--- config.mk ---
export PLATFORM = ihp-sg13g2
export DESIGN_NAME = mpc_qp_admm_vec_ram_clr_1r1w
export DESIGN_NICKNAME = d
export VERILOG_FILES = /design/src/rtl/mpc_qp_admm_vec_ram_clr_1r1w.sv
export SDC_FILE = /design/constraint.sdc
export NUM_CORES = 1
export LEC_CHECK = 0
export ABC_AREA = 0
export BUFFER_PORTS_ARGS = -buffer_cell sg13g2_buf_4
export CORE_ASPECT_RATIO = 1.1
export CORE_UTILIZATION = 60
export DETAILED_ROUTE_END_ITERATION = 10
export GPL_TIMING_DRIVEN = 1
export MAX_ROUTING_LAYER = Metal4
export PLACE_DENSITY = 0.78
export SKIP_CTS_REPAIR_TIMING = 1
export SLEW_MARGIN = 10
export SYNTH_ARGS = -nofsm -noshare
export SYNTH_HDL_FRONTEND = slang
export SYNTH_SLANG_ARGS = --single-unit
--- constraint.sdc ---
create_clock -name clk -period 1.7 [get_ports clk]
set_input_delay 0.255 -clock clk [delete_from_list [all_inputs] [get_ports clk]]
set_output_delay 0.255 -clock clk [all_outputs]
set_load 0.1 [all_outputs]
--- src/rtl/mpc_qp_admm_vec_ram_clr_1r1w.sv ---
// Purpose : simple-dual-port iterate-vector store with a built-in clear sequencer.
// Latency : 1-cycle registered read, 1-cycle write; clear takes AddressRange cycles.
// Backpr. : none; writes during a clear and out-of-range writes are silently dropped.
//
// Ports:
//   clk, reset          - clock (rising edge), asynchronous active-low reset
//   address0, ce0, q0   - read port: address, enable, registered data
//   address1, ce1, we1, d1 - write port: address, enable, strobe, data
//   clear_start         - request a full clear (sampled in IDLE only)
//   clear_busy          - clear in progress
//   clear_done          - one-cycle pulse after the last clear write
module mpc_qp_admm_vec_ram_clr_1r1w #(
  parameter int                   DataWidth    = 32,
  parameter int                   AddressWidth = 5,
  parameter int                   AddressRange = 24,
  parameter int                   WriteFirst   = 0,
  parameter logic [DataWidth-1:0] ClearValue   = '0
) (
  input  logic                    clk,
  input  logic                    reset,
  input  logic [AddressWidth-1:0] address0,
  input  logic                    ce0,
  output logic [DataWidth-1:0]    q0,
  input  logic [AddressWidth-1:0] address1,
  input  logic                    ce1,
  input  logic                    we1,
  input  logic [DataWidth-1:0]    d1,
  input  logic                    clear_start,
  output logic                    clear_busy,
  output logic                    clear_done
);

  typedef enum logic {CLEAR, IDLE} state_t;

  localparam logic [AddressWidth-1:0] LastAddr = AddressWidth'(AddressRange - 1);
  // One extra bit so the range compare is correct even when AddressRange == 2^AddressWidth.
  localparam logic [AddressWidth:0]   RangeExt = (AddressWidth + 1)'(AddressRange);

  state_t                  state, state_nxt;
  logic [AddressWidth-1:0] clr_addr;
  logic [DataWidth-1:0]    ram [AddressRange];

  logic rd_in_range, wr_in_range, wr_en, clr_last, collide;

  assign rd_in_range = {1'b0, address0} < RangeExt;
  assign wr_in_range = {1'b0, address1} < RangeExt;
  assign wr_en       = (state == IDLE) && ce1 && we1 && wr_in_range;
  assign clr_last    = (clr_addr == LastAddr);
  assign collide     = wr_en && (address0 == address1);
  assign clear_busy  = (state == CLEAR);

  always_ff @(posedge clk or negedge reset) begin
    if (!reset) state <= CLEAR;
    else        state <= state_nxt;
  end

  always_comb begin
    state_nxt = state;
    case (state)
      CLEAR:   if (clr_last)    state_nxt = IDLE;
      IDLE:    if (clear_start) state_nxt = CLEAR;
      default: state_nxt = CLEAR;
    endcase
  end

  // The counter parks on the last address when leaving CLEAR; a new clear reloads 0,
  // so it never runs past AddressRange-1.
  always_ff @(posedge clk or negedge reset) begin
    if (!reset) begin
      clr_addr   <= '0;
      clear_done <= 1'b0;
    end else begin
      clear_done <= (state == CLEAR) && clr_last;
      if (state == CLEAR) begin
        if (!clr_last) clr_addr <= clr_addr + 1'b1;
      end else if (clear_start) begin
        clr_addr <= '0;
      end
    end
  end

  // Storage is deliberately not reset; the clear sequencer owns initialisation.
  always_ff @(posedge clk) begin
    if (state == CLEAR)  ram[clr_addr] <= ClearValue;
    else if (wr_en)      ram[address1] <= d1;
  end

  always_ff @(posedge clk or negedge reset) begin
    if (!reset) begin
      q0 <= '0;
    end else if (ce0) begin
      if (state == CLEAR)                  q0 <= ClearValue;
      else if (!rd_in_range)               q0 <= '0;
      else if ((WriteFirst != 0) && collide) q0 <= d1;
      else                                 q0 <= ram[address0];
    end
  end

endmodule
--- ihp-sg13g2_excerpts/config.mk ---
# Some lines of ihp-sg13g2/config.mk
# The design's config.mk overrides what is set with ?=.
export DONT_USE_CELLS += \
sg13g2_lgcp_1 \
sg13g2_sighold \
sg13g2_slgcp_1 \
sg13g2_dfrbp_2
export IO_PLACER_V ?= Metal2
export IO_PLACER_H ?= Metal3
export MIN_ROUTING_LAYER    ?= Metal2
export MAX_ROUTING_LAYER    ?= Metal5
--- ihp-sg13g2_excerpts/tech.lef ---
# Some lines of ihp-sg13g2/lef/sg13g2_tech.lef
LAYER Metal2
  TYPE ROUTING ;
  DIRECTION VERTICAL ;
  PITCH 0.48 ;
  WIDTH 0.20 ;
END Metal2
LAYER Metal3
  TYPE ROUTING ;
  DIRECTION HORIZONTAL ;
  PITCH 0.42 ;
  WIDTH 0.20 ;
END Metal3
LAYER Metal4
  TYPE ROUTING ;
  DIRECTION VERTICAL ;
  PITCH 0.48 ;
  WIDTH 0.20 ;
END Metal4
LAYER Metal5
  TYPE ROUTING ;
  DIRECTION HORIZONTAL ;
  PITCH 0.42 ;
  WIDTH 0.20 ;
END Metal5
# Some lines of ihp-sg13g2/lef/sg13g2_stdcell.lef
SITE CoreSite
  CLASS CORE ;
  SIZE 0.48 BY 3.78 ;
END CoreSite
--- ihp-sg13g2_excerpts/setRC.tcl ---
# Some lines of ihp-sg13g2/setRC.tcl
# Resistance in kohm and capacitance in pF, per um of wire. Final timing uses extracted values instead.
set_layer_rc -layer Metal2 -resistance 2.53519E-03 -capacitance 1.69121E-04
set_layer_rc -layer Metal3 -resistance 1.54329E-03 -capacitance 1.82832E-04
set_layer_rc -layer Metal4 -resistance 6.31424E-04 -capacitance 1.66454E-04
set_layer_rc -layer Metal5 -resistance 6.84051E-04 -capacitance 8.57431E-05
set_wire_rc -signal -resistance 2.07259E-03 -capacitance 1.73072E-04
set_wire_rc -clock -resistance 2.48603E-03 -capacitance 1.44812E-04
--- ihp-sg13g2_excerpts/cells.lib ---
/* Parts of the Liberty data used for synthesis and timing (excerpt, values as in the source). It
   holds, for a selection of cell families, the type with the most total area after synthesis of the
   first run. Some cells of the worst setup path after layout of the first run are included. Delay
   tables are given for some arcs of that path, cut to the rows and columns near its slews and
   loads. Of an arc's conditions, only those that set its delay on the path are kept. Further tables
   are examples, with their first few index points only. Other cells, attributes and tables are
   omitted. */
/* ihp-sg13g2/lib/sg13g2_stdcell_typ_1p20V_25C.lib */
library (sg13g2_stdcell_typ_1p20V_25C) {
  delay_model : table_lookup;
  capacitive_load_unit (1,pf);
  leakage_power_unit : "1pW";
  time_unit : "1ns";
  voltage_unit : "1V";
  input_threshold_pct_fall : 50;
  input_threshold_pct_rise : 50;
  nom_temperature : 25;
  nom_voltage : 1.2;
  output_threshold_pct_fall : 50;
  output_threshold_pct_rise : 50;
  slew_lower_threshold_pct_fall : 20;
  slew_lower_threshold_pct_rise : 20;
  slew_upper_threshold_pct_fall : 80;
  slew_upper_threshold_pct_rise : 80;
  operating_conditions (sg13g2_stdcell_typ_1p20V_25C) {
    process : 1;
    temperature : 25;
    voltage : 1.2;
  }
  power_lut_template (POWER_7x7ds1) {
    variable_1 : input_transition_time;
    variable_2 : total_output_net_capacitance;
  }
  lu_table_template (TIMING_DELAY_7x7ds1) {
    variable_1 : input_net_transition;
    variable_2 : total_output_net_capacitance;
  }
  power_lut_template (passive_POWER_7x1ds1) {
    variable_1 : input_transition_time;
  }
  cell (sg13g2_a221oi_1) {
    area : 14.5152;
    pin (Y) {
      direction : "output";
      function : "!((A1*A2)+(B1*B2)+C1)";
      timing () {
        related_pin : "B2";
        timing_sense : negative_unate;
        timing_type : combinational;
        when : "(A1 * !A2 * B1 * !C1)";
        cell_rise (TIMING_DELAY_7x7ds1) {
          index_1 ("0.0186, 0.0966");
          index_2 ("0.001, 0.0234, 0.039");
          values ( \
            "0.107336, 0.3069, 0.444153", \
            "0.136267, 0.33759, 0.475176" \
          );
        }
      }
    }
    pin (A1) {
      direction : "input";
      capacitance : 0.00296655;
    }
    pin (A2) {
      direction : "input";
      capacitance : 0.00300247;
    }
    pin (B1) {
      direction : "input";
      capacitance : 0.00292453;
    }
    pin (B2) {
      direction : "input";
      capacitance : 0.00302059;
    }
    pin (C1) {
      direction : "input";
      capacitance : 0.0028559;
    }
  }
  cell (sg13g2_a22oi_1) {
    area : 10.8486;
    cell_leakage_power : 138.865;
    pin (Y) {
      direction : "output";
      function : "!((A1*A2)+(B1*B2))";
    }
    pin (A1) {
      direction : "input";
      capacitance : 0.00310361;
    }
    pin (A2) {
      direction : "input";
      capacitance : 0.00309569;
    }
    pin (B1) {
      direction : "input";
      capacitance : 0.00303787;
    }
    pin (B2) {
      direction : "input";
      capacitance : 0.00301539;
    }
  }
  cell (sg13g2_and3_2) {
    area : 12.7008;
    pin (X) {
      direction : "output";
      function : "(A*B*C)";
      timing () {
        related_pin : "B";
        timing_sense : positive_unate;
        timing_type : combinational;
        cell_rise (TIMING_DELAY_7x7ds1) {
          index_1 ("0.0186, 0.0966");
          index_2 ("0.001, 0.0468, 0.078");
          values ( \
            "0.121094, 0.210044, 0.255274", \
            "0.153584, 0.242931, 0.288392" \
          );
        }
      }
    }
    pin (A) {
      direction : "input";
      capacitance : 0.00255446;
    }
    pin (B) {
      direction : "input";
      capacitance : 0.00252396;
    }
    pin (C) {
      direction : "input";
      capacitance : 0.00252784;
    }
  }
  cell (sg13g2_buf_1) {
    area : 7.2576;
    pin (X) {
      direction : "output";
      function : "A";
      timing () {
        related_pin : "A";
        timing_sense : positive_unate;
        timing_type : combinational;
        cell_fall (TIMING_DELAY_7x7ds1) {
          index_1 ("0.0186, 0.0966, 0.174");
          index_2 ("0.0648, 0.108, 0.18");
          values ( \
            "0.200168, 0.296146, 0.455843", \
            "0.234525, 0.330515, 0.491617", \
            "0.256115, 0.352066, 0.511884" \
          );
        }
      }
    }
    pin (A) {
      direction : "input";
      capacitance : 0.00226339;
    }
  }
  cell (sg13g2_buf_8) {
    area : 23.5872;
    cell_leakage_power : 692.69;
    pin (X) {
      direction : "output";
      function : "A";
    }
    pin (A) {
      direction : "input";
      capacitance : 0.00856578;
    }
  }
  cell (sg13g2_dfrbpq_1) {
    area : 48.9888;
    cell_leakage_power : 510.516;
    pin (Q) {
      direction : "output";
      function : "IQ";
    }
    pin (CLK) {
      direction : "input";
      capacitance : 0.00276968;
      internal_power () {
        rise_power (passive_POWER_7x1ds1) {
          index_1 ("0.0186, 0.0966");
          values ( \
            "0.0110468, 0.0106605" \
          );
        }
      }
    }
    pin (D) {
      direction : "input";
      capacitance : 0.00141962;
    }
    pin (RESET_B) {
      direction : "input";
      capacitance : 0.00508666;
    }
    ff (IQ,IQN) {
      clear : "RESET_B'";
      clocked_on : "CLK";
      next_state : "D";
    }
  }
  cell (sg13g2_dfrbpq_2) {
    area : 50.8032;
    pin (Q) {
      direction : "output";
      function : "IQ";
      timing () {
        related_pin : "CLK";
        timing_sense : non_unate;
        timing_type : rising_edge;
        cell_rise (TIMING_DELAY_7x7ds1) {
          index_1 ("0.0186, 0.0966, 0.174");
          index_2 ("0.001, 0.0468");
          values ( \
            "0.167479, 0.239245", \
            "0.205028, 0.276785", \
            "0.230715, 0.302456" \
          );
        }
      }
    }
    pin (CLK) {
      direction : "input";
      capacitance : 0.00277906;
    }
    pin (D) {
      direction : "input";
      capacitance : 0.00142328;
    }
    pin (RESET_B) {
      direction : "input";
      capacitance : 0.00513072;
    }
    ff (IQ,IQN) {
      clear : "RESET_B'";
      clocked_on : "CLK";
      next_state : "D";
    }
  }
  cell (sg13g2_mux2_1) {
    area : 18.144;
    cell_leakage_power : 246.339;
    pin (X) {
      direction : "output";
      function : "(!S*A0)+(S*A1)";
      timing () {
        related_pin : "S";
        timing_sense : negative_unate;
        timing_type : combinational;
        when : "(A0 * !A1)";
        cell_rise (TIMING_DELAY_7x7ds1) {
          index_1 ("0.0966, 0.174, 0.3294");
          index_2 ("0.001, 0.0234");
          values ( \
            "0.148863, 0.218209", \
            "0.169573, 0.238893", \
            "0.198968, 0.268352" \
          );
        }
      }
      internal_power () {
        related_pin : "S";
        rise_power (POWER_7x7ds1) {
          index_1 ("0.0186, 0.0966, 0.174");
          index_2 ("0.001, 0.0234, 0.039");
          values ( \
            "0.00907677, 0.00945737, 0.00948487", \
            "0.00898543, 0.00934673, 0.00940513", \
            "0.00895423, 0.00924473, 0.00930633" \
          );
        }
      }
    }
    pin (A0) {
      direction : "input";
      capacitance : 0.00278055;
    }
    pin (A1) {
      direction : "input";
      capacitance : 0.00288461;
    }
    pin (S) {
      direction : "input";
      capacitance : 0.00505031;
    }
  }
  cell (sg13g2_nand2_2) {
    area : 10.8864;
    pin (Y) {
      direction : "output";
      function : "!(A*B)";
      timing () {
        related_pin : "B";
        timing_sense : negative_unate;
        timing_type : combinational;
        cell_fall (TIMING_DELAY_7x7ds1) {
          index_1 ("0.0186, 0.0966");
          index_2 ("0.001, 0.0468, 0.078");
          values ( \
            "0.0335398, 0.133185, 0.199677", \
            "0.0573555, 0.170153, 0.237361" \
          );
        }
      }
    }
    pin (A) {
      direction : "input";
      capacitance : 0.00559162;
    }
    pin (B) {
      direction : "input";
      capacitance : 0.00571313;
    }
  }
  cell (sg13g2_nand3_1) {
    area : 9.072;
    pin (Y) {
      direction : "output";
      function : "!(A*B*C)";
      timing () {
        related_pin : "A";
        timing_sense : negative_unate;
        timing_type : combinational;
        cell_fall (TIMING_DELAY_7x7ds1) {
          index_1 ("0.0186, 0.0966, 0.174");
          index_2 ("0.001, 0.0234, 0.039");
          values ( \
            "0.0439296, 0.180243, 0.273306", \
            "0.0694206, 0.217081, 0.310674", \
            "0.0856332, 0.252329, 0.347774" \
          );
        }
      }
    }
    pin (A) {
      direction : "input";
      capacitance : 0.00287977;
    }
    pin (B) {
      direction : "input";
      capacitance : 0.00300949;
    }
    pin (C) {
      direction : "input";
      capacitance : 0.00297917;
    }
  }
  cell (sg13g2_nor2_1) {
    area : 7.2576;
    cell_leakage_power : 82.9235;
    pin (Y) {
      direction : "output";
      function : "!(A+B)";
    }
    pin (A) {
      direction : "input";
      capacitance : 0.00304068;
    }
    pin (B) {
      direction : "input";
      capacitance : 0.00291906;
    }
  }
}
# After elaboration in Yosys (flattened, before gate mapping)
# Memories as Yosys holds them, arrays and structs flattened.
# Cells that the tools add are included.
[totals] in_bits=48 ff_bits=39 wordCells=33 rom_bits=0 memories=1 latchBits=0 out_inout_bits=34 ram_bits=768
[classes] muxes=15 multipliers=0 bitwise_logic=1 n_div=0 n_lt_le_gt_ge=2 reduce_logical=6 shift=0 eq_ne=3 n_addsub=1
[mem_list] name="ram" words=24 word_bits=32 rd=1 rd_clocked_by_memory_dff=0 wr=1 line_no="41" rtl="logic [DataWidth-1:0] ram [AddressRange];"
[op_table] cell="two-way mux 32 bit" n=3
[op_table] cell="OR reduction 32 bit" n=1
[op_table] cell="two-way mux 5 bit" n=4
[op_table] cell="< comparator 5 bit (second input constant)" n=2
[op_table] cell="two-way mux 1 bit" n=7
[op_table] cell="adder 5 x 1 -> 5 bit (second input constant)" n=1
[op_table] cell="equality test 5 bit (second input constant)" n=1
[op_table] cell="logical AND 1 bit" n=4
[op_table] cell="!= test 2 bit (second input constant)" n=2
[op_table] cell="one-hot mux 1 bit (2 select lines)" n=1
[op_table] cell="AND reduction 2 bit" n=1
[op_table] cell="NOT 1 bit" n=1

# Longest topological paths before layout
# Gate-level depths: netlist of the first run.
[depth] word_depth=8 depth_mapped=12 ltp_nobuf=5

# Least setup slack after synthesis of the first run
# Ideal clock, no wire load.
[synth_path] path_type="register to register" start="register state" end="memory ram[6][17]" t_required_ps=1578 n_path_buf=7 synth_period_minus_slack_ps=1500 path_slack_ps=200 arrival_time_ps=1378 path_stages_with_launch=13 setup_time_ps=122 path_cell_list="dfrbpq_1 buf_16 and3_2 buf_8 and2_2 buf_8 a21o_2 buf_8 buf_16 and3_2 buf_8 buf_16 mux2_1"
[synth_via] elab_chain_len=8 elab_cells_between_ends=11 cone_classes="7 x mux; 4 x reduce/logical"
[synth_rtl] item="from (decl)" line_no="39" rtl="state_t state, state_nxt;"
[synth_rtl] item="from (signal assigned)" line_no="54" rtl="else state <= state_nxt;"
[synth_rtl] item="logical AND 1 bit (3 in a row)" line_no="47" rtl="assign wr_en = (state == IDLE) && ce1 && we1 && wr_in_range;"
[synth_rtl] item="two-way mux 1 bit" line_no="85" rtl="else if (wr_en) ram[address1] <= d1;"
[synth_rtl] item="two-way mux 1 bit" line_no="84" rtl="if (state == CLEAR) ram[clr_addr] <= ClearValue;"
[synth_rtl] item="two-way mux 1 bit (implied by the code)" line_no="85"
[synth_rtl] item="OR reduction 32 bit (no source line)"
[synth_rtl] item="two-way mux 32 bit (no source line) (tied with other cells)"
[synth_rtl] item="to (decl)" line_no="41"
# Several ways; a longest one is shown, not always the timed one.

# Final worst setup path of the first run
[layout_path] start="register state" end="memory ram[19][2]"
# The elaborated chain is that of the path after synthesis.

# Use of the excerpt's cells after synthesis of the first run
[synth_cells_by_type] lib_cell="dfrbpq_1" n=807 area_um2=39534.0
[synth_cells_by_type] lib_cell="mux2_1" n=832 area_um2=15095.8
[synth_cells_by_type] lib_cell="buf_8" n=62 area_um2=1462.4
[synth_cells_by_type] lib_cell="nor2_1" n=196 area_um2=1422.5
[synth_cells_by_type] lib_cell="buf_1" n=61 area_um2=442.7
[synth_cells_by_type] lib_cell="a22oi_1" n=34 area_um2=368.9
[synth_cells_by_type] lib_cell="nand3_1" n=11 area_um2=99.8
[synth_cells_by_type] lib_cell="a221oi_1" n=3 area_um2=43.5
[synth_cells_by_type] lib_cell="and3_2" n=2 area_um2=25.4
[synth_cells_by_type] lib_cell="nand2_2" n=2 area_um2=21.8
[synth_cells_by_type] lib_cell="types not in the excerpt (23)" n=606 area_um2=11501.5
[synth_cells_by_type] lib_cell="total" n=2616 area_um2=70018.2

# Slew, load and delay along the final worst setup path of the first run
# With extracted wires. A load is pins plus wire; the timer also models wire resistance, so a delay can differ from the table's value at that load.
[layout_launch] path_type="register to register" launch_clk_at_ns=0.3540
[layout_arcs] lib_cell="dfrbpq_2" arc="CLK->Q" edge_in_out="rise->rise" input_wire_delay_ns=0.0000 in_slew_ns=0.0246 load_pF=0.0103 arc_delay_ns=0.1850
[layout_arcs] lib_cell="and3_2" arc="B->X" edge_in_out="rise->rise" input_wire_delay_ns=0.0001 in_slew_ns=0.0353 load_pF=0.0325 arc_delay_ns=0.1887
[layout_arcs] lib_cell="buf_1" arc="A->X" edge_in_out="rise->rise" input_wire_delay_ns=0.0008 in_slew_ns=0.0904 load_pF=0.0074 arc_delay_ns=0.0993
[layout_arcs] lib_cell="nand2_2" arc="B->Y" edge_in_out="rise->fall" input_wire_delay_ns=0.0001 in_slew_ns=0.0411 load_pF=0.0082 arc_delay_ns=0.0567
[layout_arcs] lib_cell="a221oi_1" arc="B2->Y" edge_in_out="fall->rise" input_wire_delay_ns=0.0001 in_slew_ns=0.0444 load_pF=0.0082 arc_delay_ns=0.1813
[layout_arcs] lib_cell="buf_2" arc="A->X" edge_in_out="rise->rise" input_wire_delay_ns=0.0001 in_slew_ns=0.1665 load_pF=0.0354 arc_delay_ns=0.1695
[layout_arcs] lib_cell="nand3_1" arc="A->Y" edge_in_out="rise->fall" input_wire_delay_ns=0.0002 in_slew_ns=0.0838 load_pF=0.0169 arc_delay_ns=0.1685
[layout_arcs] lib_cell="buf_1" arc="A->X" edge_in_out="fall->fall" input_wire_delay_ns=0.0001 in_slew_ns=0.1659 load_pF=0.0737 arc_delay_ns=0.2718
[layout_arcs] lib_cell="mux2_1" arc="S->X" edge_in_out="fall->rise" input_wire_delay_ns=0.0028 in_slew_ns=0.2316 load_pF=0.0050 arc_delay_ns=0.1928
[layout_path_end] arrival_time_ns=1.8720 t_required_ns=1.9349 path_slack_ns=0.0629

==> results of run 1 <==
==> stage by stage <==
stage | setup TNS [ps] | power (mW) | utilization [%] | hold WS [ps]
after floorplan | 0 | 33.8 | - | 292
after global placement | -8890 | 35.2 | 67.6 | 303
after detailed placement | -7360 | 35.4 | 67.6 | 309
after CTS | -257 | 51.8 | 72.7 | 58.0
after global routing | -10.9 | 53.0 | 72.7 | 61.2
final | 0 | 51.9 | 72.7 | 126
==> per-layer routing <==
metal	wire [µm]	vias to the layer above	part of all wire [%]
Metal5	0	-	0
Metal4	3480	0	2.5
Metal3	57800	428	42
Metal2	76200	11200	55
Metal1	-	11700	-
==> cell type report <==
cell class / count / area [µm²]
clock inverters: 1 / 5.44
fillers: 4365 / 31500
repair buffers: 527 / 7460
tie cells: 768 / 5570
clock buffers: 129 / 5850
multi-input cells: 1496 / 25600
flip-flops and latches: 807 / 39500
inverters: 7 / 38.1
==> logic make-up after synthesis <==
group	count (synthesis)	share of synthesized area, %
DFF	807	56.5
AOI/OAI and AO/OA	86	1.25
xor gates and xnor gates	1	0.0207
other	1	0.0104
buffers and inverters	312	6.91
and+or+nand+nor	417	5.08
muxes	992	30.3
==> worst register-to-register path: cells and delay by family (launching register included) <==
| family | cells | stage delay, ps |
|---|---|---|
| buffers and inverters | 3 | 540 |
| AND/OR/NAND/NOR | 3 | 420 |
| multiplexers | 1 | 200 |
| flip-flops | 1 | 180 |
| AO/OA/AOI/OAI | 1 | 180 |
==> power by group through the flow <==
stage               clock [mW]  sequential (mW)  combinational [mW]
global placement             0             28.2                7.03
CTS                       16.6             28.1                7.17
floorplan                    0             28.2                5.57
detailed placement           0             28.3                7.13
global route              17.3             28.1                7.61
finish                    16.6             28.1                7.24
==> cells in the mapped netlist <==
| master | instances | share of area (%) |
|---|---|---|
| xnor2_1 | 1 | 0.021 |
| mux2_1 | 832 | 22 |
| mux4_1 | 160 | 8.7 |
| nor2_1 | 196 | 2.0 |
| a21oi_2 | 1 | 0.021 |
| buf_2 | 135 | 1.7 |
| buf_16 | 32 | 2.1 |
| nor2b_1 | 36 | 0.47 |
| buf_1 | 61 | 0.63 |
| a221oi_1 | 3 | 0.062 |
| nand4_1 | 1 | 0.016 |
| and2_2 | 1 | 0.016 |
| nand2_2 | 2 | 0.031 |
| buf_4 | 15 | 0.31 |
| nand2b_1 | 8 | 0.10 |
| buf_8 | 62 | 2.1 |
| o21ai_1 | 8 | 0.10 |
| or2_1 | 1 | 0.013 |
| and2_1 | 34 | 0.44 |
| dfrbpq_1 | 807 | 56 |
| nor4_1 | 32 | 0.50 |
| a22oi_1 | 34 | 0.53 |
| nand3_1 | 11 | 0.14 |
| a21oi_1 | 37 | 0.48 |
| and3_1 | 17 | 0.31 |
| nand2_1 | 6 | 0.062 |
| a21o_1 | 2 | 0.036 |
| nor3_1 | 68 | 0.88 |
| a21o_2 | 1 | 0.021 |
| and3_2 | 2 | 0.036 |
| nand3b_1 | 2 | 0.036 |
| tiehi | 1 | 0.010 |
| inv_1 | 7 | 0.054 |
==> registers in the layout (all words and copies together), names as in the netlist <==
register,flops
ram,768
clear_done,1
clr_addr,5
state,1
q0,32
==> path summary, 6_finish.rpt <==
| check | startpoint | end | slack, ps | cells after the start |
|---|---|---|---|---|
| setup / recovery | state | ram[19][2] | 60 | 8 |
| hold / removal | clear_start | state | 130 | 3 |
| setup reg to reg | state | ram[19][2] | 60 | 8 |
| hold reg to reg | ram[2][27] | ram[2][27] | 310 | 1 |
| max in group asynchronous | reset | clr_addr[0] | 1040 | 3 |
| min in group asynchronous | reset | q0[21] | 180 | 1 |
==> qor.txt, run 1 <==
status = finished with violations
violated checks = fanout limit
first-pass GRT wire length = 206,000 µm
layout overhead on the synthesized area = 20.1%
CTS tree = built
Max-cap violations = 0
clock buffer depth = 3
gr busiest metal = Metal2
Die ar. = 142,000 µm²
critical path cell sequence = and3_2, buf_1, nand2_2, a221oi_1, buf_2, nand3_1, buf_1, mux2_1
routing usage on Metal2 = 32.4%
antenna violations before repair = 0
GR Util All Layers = 17.4%
GR Layer Usage Metal3 = 19.0%
CP max-delay cell = buf_1
Vias = 23,400
io pins = 82
Seq/Total Area, Yosys = 56.5%
Starting DRT DRC Count = 1,370
final non-filler cell total = 3,735
power per cell area = 617 nW/µm²
Final Hold Fails = 0
Slew @ Worst Pin = 379 ps
CP Max Fanout = 8
Tap Cells = 0
wire per inst = 36.8 µm
CTS Sinks = 807
Placer Congestion = 0.618
H-tree Lvls = 4
diode count = 0
Pint = 42.6 mW
design area = 84,100 µm²
Max-Slew Margin vs Limit = 84.9%
gr ovfl total = 0
Fmax achieved = 0.611 GHz
nets = 3,773
post-synthesis cell area = 70,000 µm²
Critical Path End Type = register
Netlist cell types = 33
Final period util = 96.3%
CP Buf/Inv Count = 3
Max stage delay on crit path = 270 ps
VDD IR max = 10,200 µV
worst hold path class = input port to register
Metal4 Track Usage GR = 0.383%
Clock Skews = 8.79 ps
placed cell areas = 78,200 µm²
largest net degree at the start of global routing = 17
Reg clk slew, reported paths = 20 ps
top cell family by delay on the critical path = buffers and inverters
hpwl dp = 103,000 µm
max-fanout violation count = 1
core area = 116,000 µm²
PortBufs = 81
Worst Path Arrival = 1870 ps
CP required = 1930 ps
critical path's most frequent cell = buf_1
Routed WL = 137,000 µm
most frequent cells in the layout = mux2_1 (832), dfrbpq_1 (806), tiehi (768), nor2_1 (196), buf_1 (188)
DRC = 0
post-DR vias/cell = 6.26
Psw = 9.26 mW
vias in the first global route = 25,400
Final WS setup = 62.9 ps
Synth Instances = 2,616
chip width = 361 µm
CTS Root Cell = buf_16
1st-pass router iterations = 4
kind of critical path = register to register
Seq pwr share = 54.1%
Post-Place Worst Slack = -168 ps
die height = 393 µm
Clock Latency Late Sink = 350 ps
sw frac = 17.8%
DRT antenna net count = 0
row cnt = 94
CTS Buf Count = 118
Pins Over Slew Limit = 0
synth warn = 1
most common cell after layout, fill and taps aside = mux2_1
share of layout cells above drive strength 1 = 12.7%
count of final setup violators = 0
clock network fraction of design power = 31.9%
leakage dissipation = 2690 nW
min cycle time layout = 1640 ps
Mean Syn Cell Area = 26.8 µm²
combinational power share = 14.0%
crit path launch type = register
Starting Density = 60.6%
register bit total from synthesis = 807
DP Cell Count = 3,602
Note: power is estimated with default switching activity, not from simulation.
==> run 2, diff against run 1 <==
--- a/config.mk
+++ b/config.mk
@@ -7,7 +7,7 @@
 export LEC_CHECK = 0
 export ABC_AREA = 0
 export BUFFER_PORTS_ARGS = -buffer_cell sg13g2_buf_4
-export CORE_ASPECT_RATIO = 1.1
+export CORE_ASPECT_RATIO = 1.25
 export CORE_UTILIZATION = 60
 export DETAILED_ROUTE_END_ITERATION = 10
 export GPL_TIMING_DRIVEN = 1
==> run 2 against run 1 <==
Effect of this change:
- power down 0.12%
- count of clock-buffer cells in the layout unchanged
- highest routed layer unchanged
- hold slack better by 20 ps
- register-to-register slack better by 70 ps
- routed wire length down 0.75%
- core utilization up 0.22 points
- non-clock buffer count up 5
- die area about the same
- the flow still finishes with violations (fanout limit)
- first-iteration DRC count down 8.6%
- flip-flop and latch count unchanged
- cell area up 0.10%
- sequential share of layout area about the same
==> qor.txt, run 2 (same netlist as run 1, synthesis figures left out) <==
status = finished with violations
violated checks = fanout limit
DRC = 0 (unchanged)
Hold Path Cell Cnt = 3 (unchanged)
Final WS setup = 131 ps (+67.9 ps)
Fin Hold WS = 146 ps (+20.3 ps)
share of layout cells above drive strength 1 = 13.1% (+0.33 points)
1st-pass router iterations = 5 (+1)
Die ar. = 142,000 µm² (about the same)
final non-filler cell total = 3,740 (+0.13%)
nets = 3,778 (+0.13%)
Fmax achieved = 0.637 GHz (+4.3%)
largest net degree at the start of global routing = 17 (unchanged)
CP max-delay cell = and3_1
CTS Sinks = 807 (unchanged)
antenna violations before repair = 0 (unchanged)
CTS tree = built
DP Cell Count = 3,610 (+0.22%)
critical path cell sequence = and3_2, buf_2, nand4_1, nand2b_1, and3_1, buf_8, buf_4, mux2_1
Max stage delay on crit path = 230 ps (-40 ps)
RSZ-0062 raised after global routing = false
layout overhead on the synthesized area = 20.2%
row cnt = 100 (+6.4%)
io pins = 82 (unchanged)
Final Hold Fails = 0 (unchanged)
Max-cap violations = 0 (unchanged)
design area = 84,200 µm² (+0.10%)
Max-Slew Margin vs Limit = 85.1% (+0.23 points)
gr ovfl total = 0 (unchanged)
wire per inst = 36.5 µm (-0.88%)
WL Metal2 = 76,700 µm (+0.67%)
power per cell area = 616 nW/µm² (-0.22%)
Starting Density = 60.7% (+0.13 points)
setup TNS = 0 ps (unchanged)
placed cell areas = 78,300 µm² (+0.19%)
Clock Skews = 7.35 ps (-1.44 ps)
Placer Congestion = 0.585 (-5.4%)
DR WL Metal3 = 55,600 µm (-3.9%)
Starting DRT DRC Count = 1,252 (-8.6%)
most common cell after layout, fill and taps aside = mux2_1
leakage dissipation = 2650 nW (-1.4%)
PortBufs = 81 (unchanged)
Pins Over Slew Limit = 0 (unchanged)
Tap Cells = 0 (unchanged)
largest registers = ram x768, q0 x32, clr_addr x5
Clock Latency Late Sink = 350 ps (about the same)
uppermost routed layer = Metal4
Most flops, register = ram
first-pass GRT wire length = 203,000 µm (-1.1%)
GR Util All Layers = 17.2% (-0.18 points)
reg2reg path depth = 8 (unchanged)
Util after Layout = 73.0% (+0.22 points)
H-tree Lvls = 4 (unchanged)
CP Buf/Inv Count = 3 (unchanged)
CP Max Fanout = 7 (-1)
DRT antenna net count = 0 (unchanged)
die height = 417 µm (+6.0%)
max reg flops = 768 (unchanged)
Power Total = 51.8 mW (-0.12%)
vias in the first global route = 25,100 (-1.1%)
CTS Buf Count = 118 (unchanged)
core area = 115,000 µm² (-0.21%)
diode count = 0 (unchanged)
Slew @ Worst Pin = 373 ps (-5.86 ps)
clock buffer depth = 3 (unchanged)
Worst Path Arrival = 1800 ps (-70 ps)
kind of critical path = register to register
Vias = 23,500 (+0.45%)
post-DR vias/cell = 6.28 (+0.32%)
crit path launch type = register
count of final setup violators = 0 (unchanged)
worst hold path class = input port to register
Reg clk slew, reported paths = 20 ps (about the same)
Routed WL = 136,000 µm (-0.75%)
Final period util = 92.3% (-4.0 points)
VDD IR max = 10,400 µV (+1.6%)
Post-Place Worst Slack = -33.6 ps (+134 ps)
chip width = 341 µm (-5.6%)
top cell family by delay on the critical path = simple AND/OR/NAND/NOR gates
CTS Root Cell = buf_16
hpwl dp = 102,000 µm (-0.67%)
wire length on Metal4 = 4180 µm (+20%)
most frequent cells in the layout = mux2_1 (832), dfrbpq_1 (807), tiehi (768), nor2_1 (196), buf_1 (179)
CP required = 1930 ps (about the same)
min cycle time layout = 1570 ps (-67.9 ps)
max-fanout violation count = 1 (unchanged)
Crit path depth = 8 (unchanged)
Critical Path End Type = register
run 2: changes by cell type in the layout (fill, tap and decap cells not counted), sizes merged:
cell  change
buf       +5
run 2: worst reg2reg max path: cells and delay by family (launching register included):
family	cells	stage delay, ps
buffers and inverters	3	360
DFF	1	190
muxes	1	170
and+or+nand+nor	4	740
run 2: path summary, 6_finish.rpt:
check	startpoint	to	slack [ps]
min in group asynchronous	reset	q0[0]	200
max reg2reg	state	ram[11][6]	130
min	clear_start	clr_addr[0]	150
max in group asynchronous	reset	q0[11]	1060
min reg2reg	ram[21][10]	ram[21][10]	310
max	state	ram[11][6]	130
run 2: layout make-up:
class / instances / area [µm²]
Tie cell: 768 / 5570
Clock inverter: 1 / 5.44
Fill cell: 4430 / 31200
Clock buffer: 129 / 5850
Sequential cell: 807 / 39500
Timing Repair Buffer: 532 / 7540
Inverter: 7 / 38.1
Multi-Input combinational cell: 1496 / 25600
run 2: power by group:
part	internal (mW)	switching (mW)	total (mW)
logic	4.01	3.11	7.12
clock network	11.0	5.64	16.6
registers	27.6	0.500	28.1
total	42.6	9.25	51.8
run 2: routing by layer:
layer	global-route usage [%]	vias to the layer above
Metal2	32.6	11300
Metal4	0.518	0
Metal1	-	11700
Metal3	18.2	480
Metal5	-	-
==> run 3, diff against run 2 <==
--- a/config.mk
+++ b/config.mk
@@ -7,12 +7,14 @@
 export LEC_CHECK = 0
 export ABC_AREA = 0
 export BUFFER_PORTS_ARGS = -buffer_cell sg13g2_buf_4
+export CELL_PAD_IN_SITES_DETAIL_PLACEMENT = 0
+export CELL_PAD_IN_SITES_GLOBAL_PLACEMENT = 1
 export CORE_ASPECT_RATIO = 1.25
-export CORE_UTILIZATION = 60
+export CORE_UTILIZATION = 54
 export DETAILED_ROUTE_END_ITERATION = 10
 export GPL_TIMING_DRIVEN = 1
 export MAX_ROUTING_LAYER = Metal4
-export PLACE_DENSITY = 0.78
+export PLACE_DENSITY = 0.8
 export SKIP_CTS_REPAIR_TIMING = 1
 export SLEW_MARGIN = 10
 export SYNTH_ARGS = -nofsm -noshare
==> constraint.sdc (replaced) <==
create_clock -name clk -period 1.7 [get_ports clk]
set_input_delay 0 -clock clk [delete_from_list [all_inputs] [get_ports clk]]
set_output_delay 0 -clock clk [all_outputs]
set_load 0.1 [all_outputs]
==> run 3 against run 2 <==
Effect of this change:
- power decreased by 0.53%
- hold slack got worse by 110 ps
- sequential share of layout area increased by 0.59 points
- largest power group unchanged
- cell count increased by 0.13%
- critical endpoint is now ram[12][0]
- register-to-register slack got worse by 90 ps
- the run still ends with fanout limit unresolved
==> qor.txt, run 3 (same netlist as run 1, synthesis figures left out) <==
CP Buf/Inv Count = 4 (+1)
register area = 39,500 µm² (unchanged)
Final Hold Fails = 0 (unchanged)
chip width = 357 µm (+4.9%)
count of final setup violators = 0 (unchanged)
area of the multi-input gates = 25,700 µm² (about the same)
gr busiest metal = Metal2
GR Util All Layers = 16.3% (-0.93 points)
Reg clk slew, reported paths = 30 ps (about the same)
Util after Layout = 64.5% (-8.4 points)
status = finished with violations
CTS tree = built
Max-cap violations = 0 (unchanged)
leakage dissipation = 3480 nW (+32%)
vias in the first global route = 24,900 (-0.79%)
Max-Slew Margin vs Limit = 82.0% (-3.1 points)
Slew @ Worst Pin = 451 ps (+77.5 ps)
CTS Buf Count = 118 (unchanged)
routing usage on Metal2 = 30.4% (-2.2 points)
largest registers = ram x768, q0 x32, clr_addr x5
CTS Root Cell = buf_16
Fmax achieved = 0.604 GHz (-5.3%)
layout overhead on the synthesized area = 18.7%
max reg flops = 768 (unchanged)
wire per inst = 37.9 µm (+3.8%)
Final period util = 97.5% (+5.1 points)
wire length on Metal4 = 3880 µm (-7.2%)
violated checks = fanout limit
Metal4 Track Usage GR = 0.637% (+0.12 points)
top cell family by delay on the critical path = buffers and inverters
setup TNS = 0 ps (unchanged)
Clock Skews = 12.8 ps (+5.40 ps)
Starting Density = 54.3% (-6.3 points)
VDD IR max = 9690 µV (-6.5%)
Post-Place Worst Slack = -23.0 ps (+10.6 ps)
kind of critical path = register to register
hpwl dp = 106,000 µm (+3.8%)
io pins = 82 (unchanged)
CTS Sinks = 807 (unchanged)
1st-pass router iterations = 4 (-1)
Pins Over Slew Limit = 0 (unchanged)
gr ovfl total = 0 (unchanged)
GR Layer Usage Metal3 = 17.5% (-0.72 points)
DRT antenna net count = 0 (unchanged)
clock buffer depth = 3 (unchanged)
die height = 438 µm (+5.0%)
Starting DRT DRC Count = 1,213 (-3.1%)
power per cell area = 620 nW/µm² (+0.72%)
most common cell after layout, fill and taps aside = mux2_1
row cnt = 106 (+6.0%)
Die ar. = 156,000 µm² (+10%)
most frequent cells in the layout = mux2_1 (832), dfrbpq_1 (807), tiehi (768), buf_1 (203), nor2_1 (196)
critical path's most frequent cell = buf_8
min cycle time layout = 1660 ps (+87.5 ps)
Worst Path Arrival = 1890 ps (+90 ps)
critical path cell sequence = and3_2, buf_8, nand2_2, a221oi_1, buf_2, and3_1, buf_4, buf_8, mux2_1
Final WS setup = 43.2 ps (-87.5 ps)
worst hold path class = input port to register
Vias = 23,300 (-0.77%)
share of layout cells above drive strength 1 = 12.2% (-0.87 points)
Fin Hold WS = 36.3 ps (-110 ps)
Routed WL = 142,000 µm (+4.0%)
diode count = 0 (unchanged)
Clock Latency Late Sink = 360 ps (about the same)
CP max-delay cell = and3_1
Fill cells = 5,729 (+29%)
DR WL Metal3 = 58,000 µm (+4.3%)
nets = 3,783 (+0.13%)
Tap Cells = 0 (unchanged)
crit path launch type = register
antenna violations before repair = 0 (unchanged)
PortBufs = 81 (unchanged)
Max stage delay on crit path = 210 ps (-20 ps)
Most flops, register = ram
CP Max Fanout = 8 (+1)
post-DR vias/cell = 6.22 (-0.90%)
WL Metal2 = 80,000 µm (+4.3%)
Placer Congestion = 0.583 (-0.29%)
CP required = 1930 ps (about the same)
DRC = 0 (unchanged)
H-tree Lvls = 4 (unchanged)
RSZ-0062 raised after global routing = true
first-pass GRT wire length = 208,000 µm (+2.3%)
largest net degree at the start of global routing = 17 (unchanged)
max-fanout violation count = 1 (unchanged)
Critical Path End Type = register
core area = 129,000 µm² (+12%)
-- run 3: changes by cell type in the layout (fill, tap and decap cells not counted), sizes merged --
cell         previous run  this run
dlygate4sd3             0        23
buf                   661       643
-- run 3: layer usage --
metal / share of wire (%) / vias to the layer above
Metal5: 0 / -
Metal4: 2.7 / 0
Metal1: - / 11700
Metal3: 41 / 406
Metal2: 56 / 11200
-- run 3: power breakdown --
part,total [mW],internal (mW),switching [mW]
sequential,28.0,27.6,0.489
combinational,6.80,3.66,3.14
clock,16.7,11.0,5.70
-- run 3: tightest hold or removal path: stages --
cell    delay (ps)
buf_4           60
and2_1         150
mux2_1         140
-- run 3: layout make-up --
cell class / count / area share, %
inverter: 7 / 0.0458
tie: 768 / 6.70
sequential: 807 / 47.6
multi-input combinational: 1496 / 30.9
clock buffer: 129 / 7.04
timing repair buffer: 537 / 7.80
clock inverter: 1 / 0.00655
-- run 3: worst paths after layout --
| kind | startpoint | end | slack [ps] | cells after the start |
|---|---|---|---|---|
| max | state | ram[12][0] | 40 | 9 |
| min | d1[18] | ram[19][18] | 40 | 3 |
| max reg2reg | state | ram[12][0] | 40 | 9 |
| min reg2reg | ram[4][2] | ram[4][2] | 310 | 1 |
| max in group asynchronous | reset | q0[21] | 920 | 4 |
| min in group asynchronous | reset | q0[26] | 250 | 2 |
-- run 3: through the flow --
step	area, µm²	std cells	power, mW
after detailed placement	76600	3576	34.9
after global placement	76600	3576	34.7
final	83100	3745	51.5
after global routing	83100	3745	52.8
after CTS	82500	3706	51.4
after floorplan	75600	3383	33.8
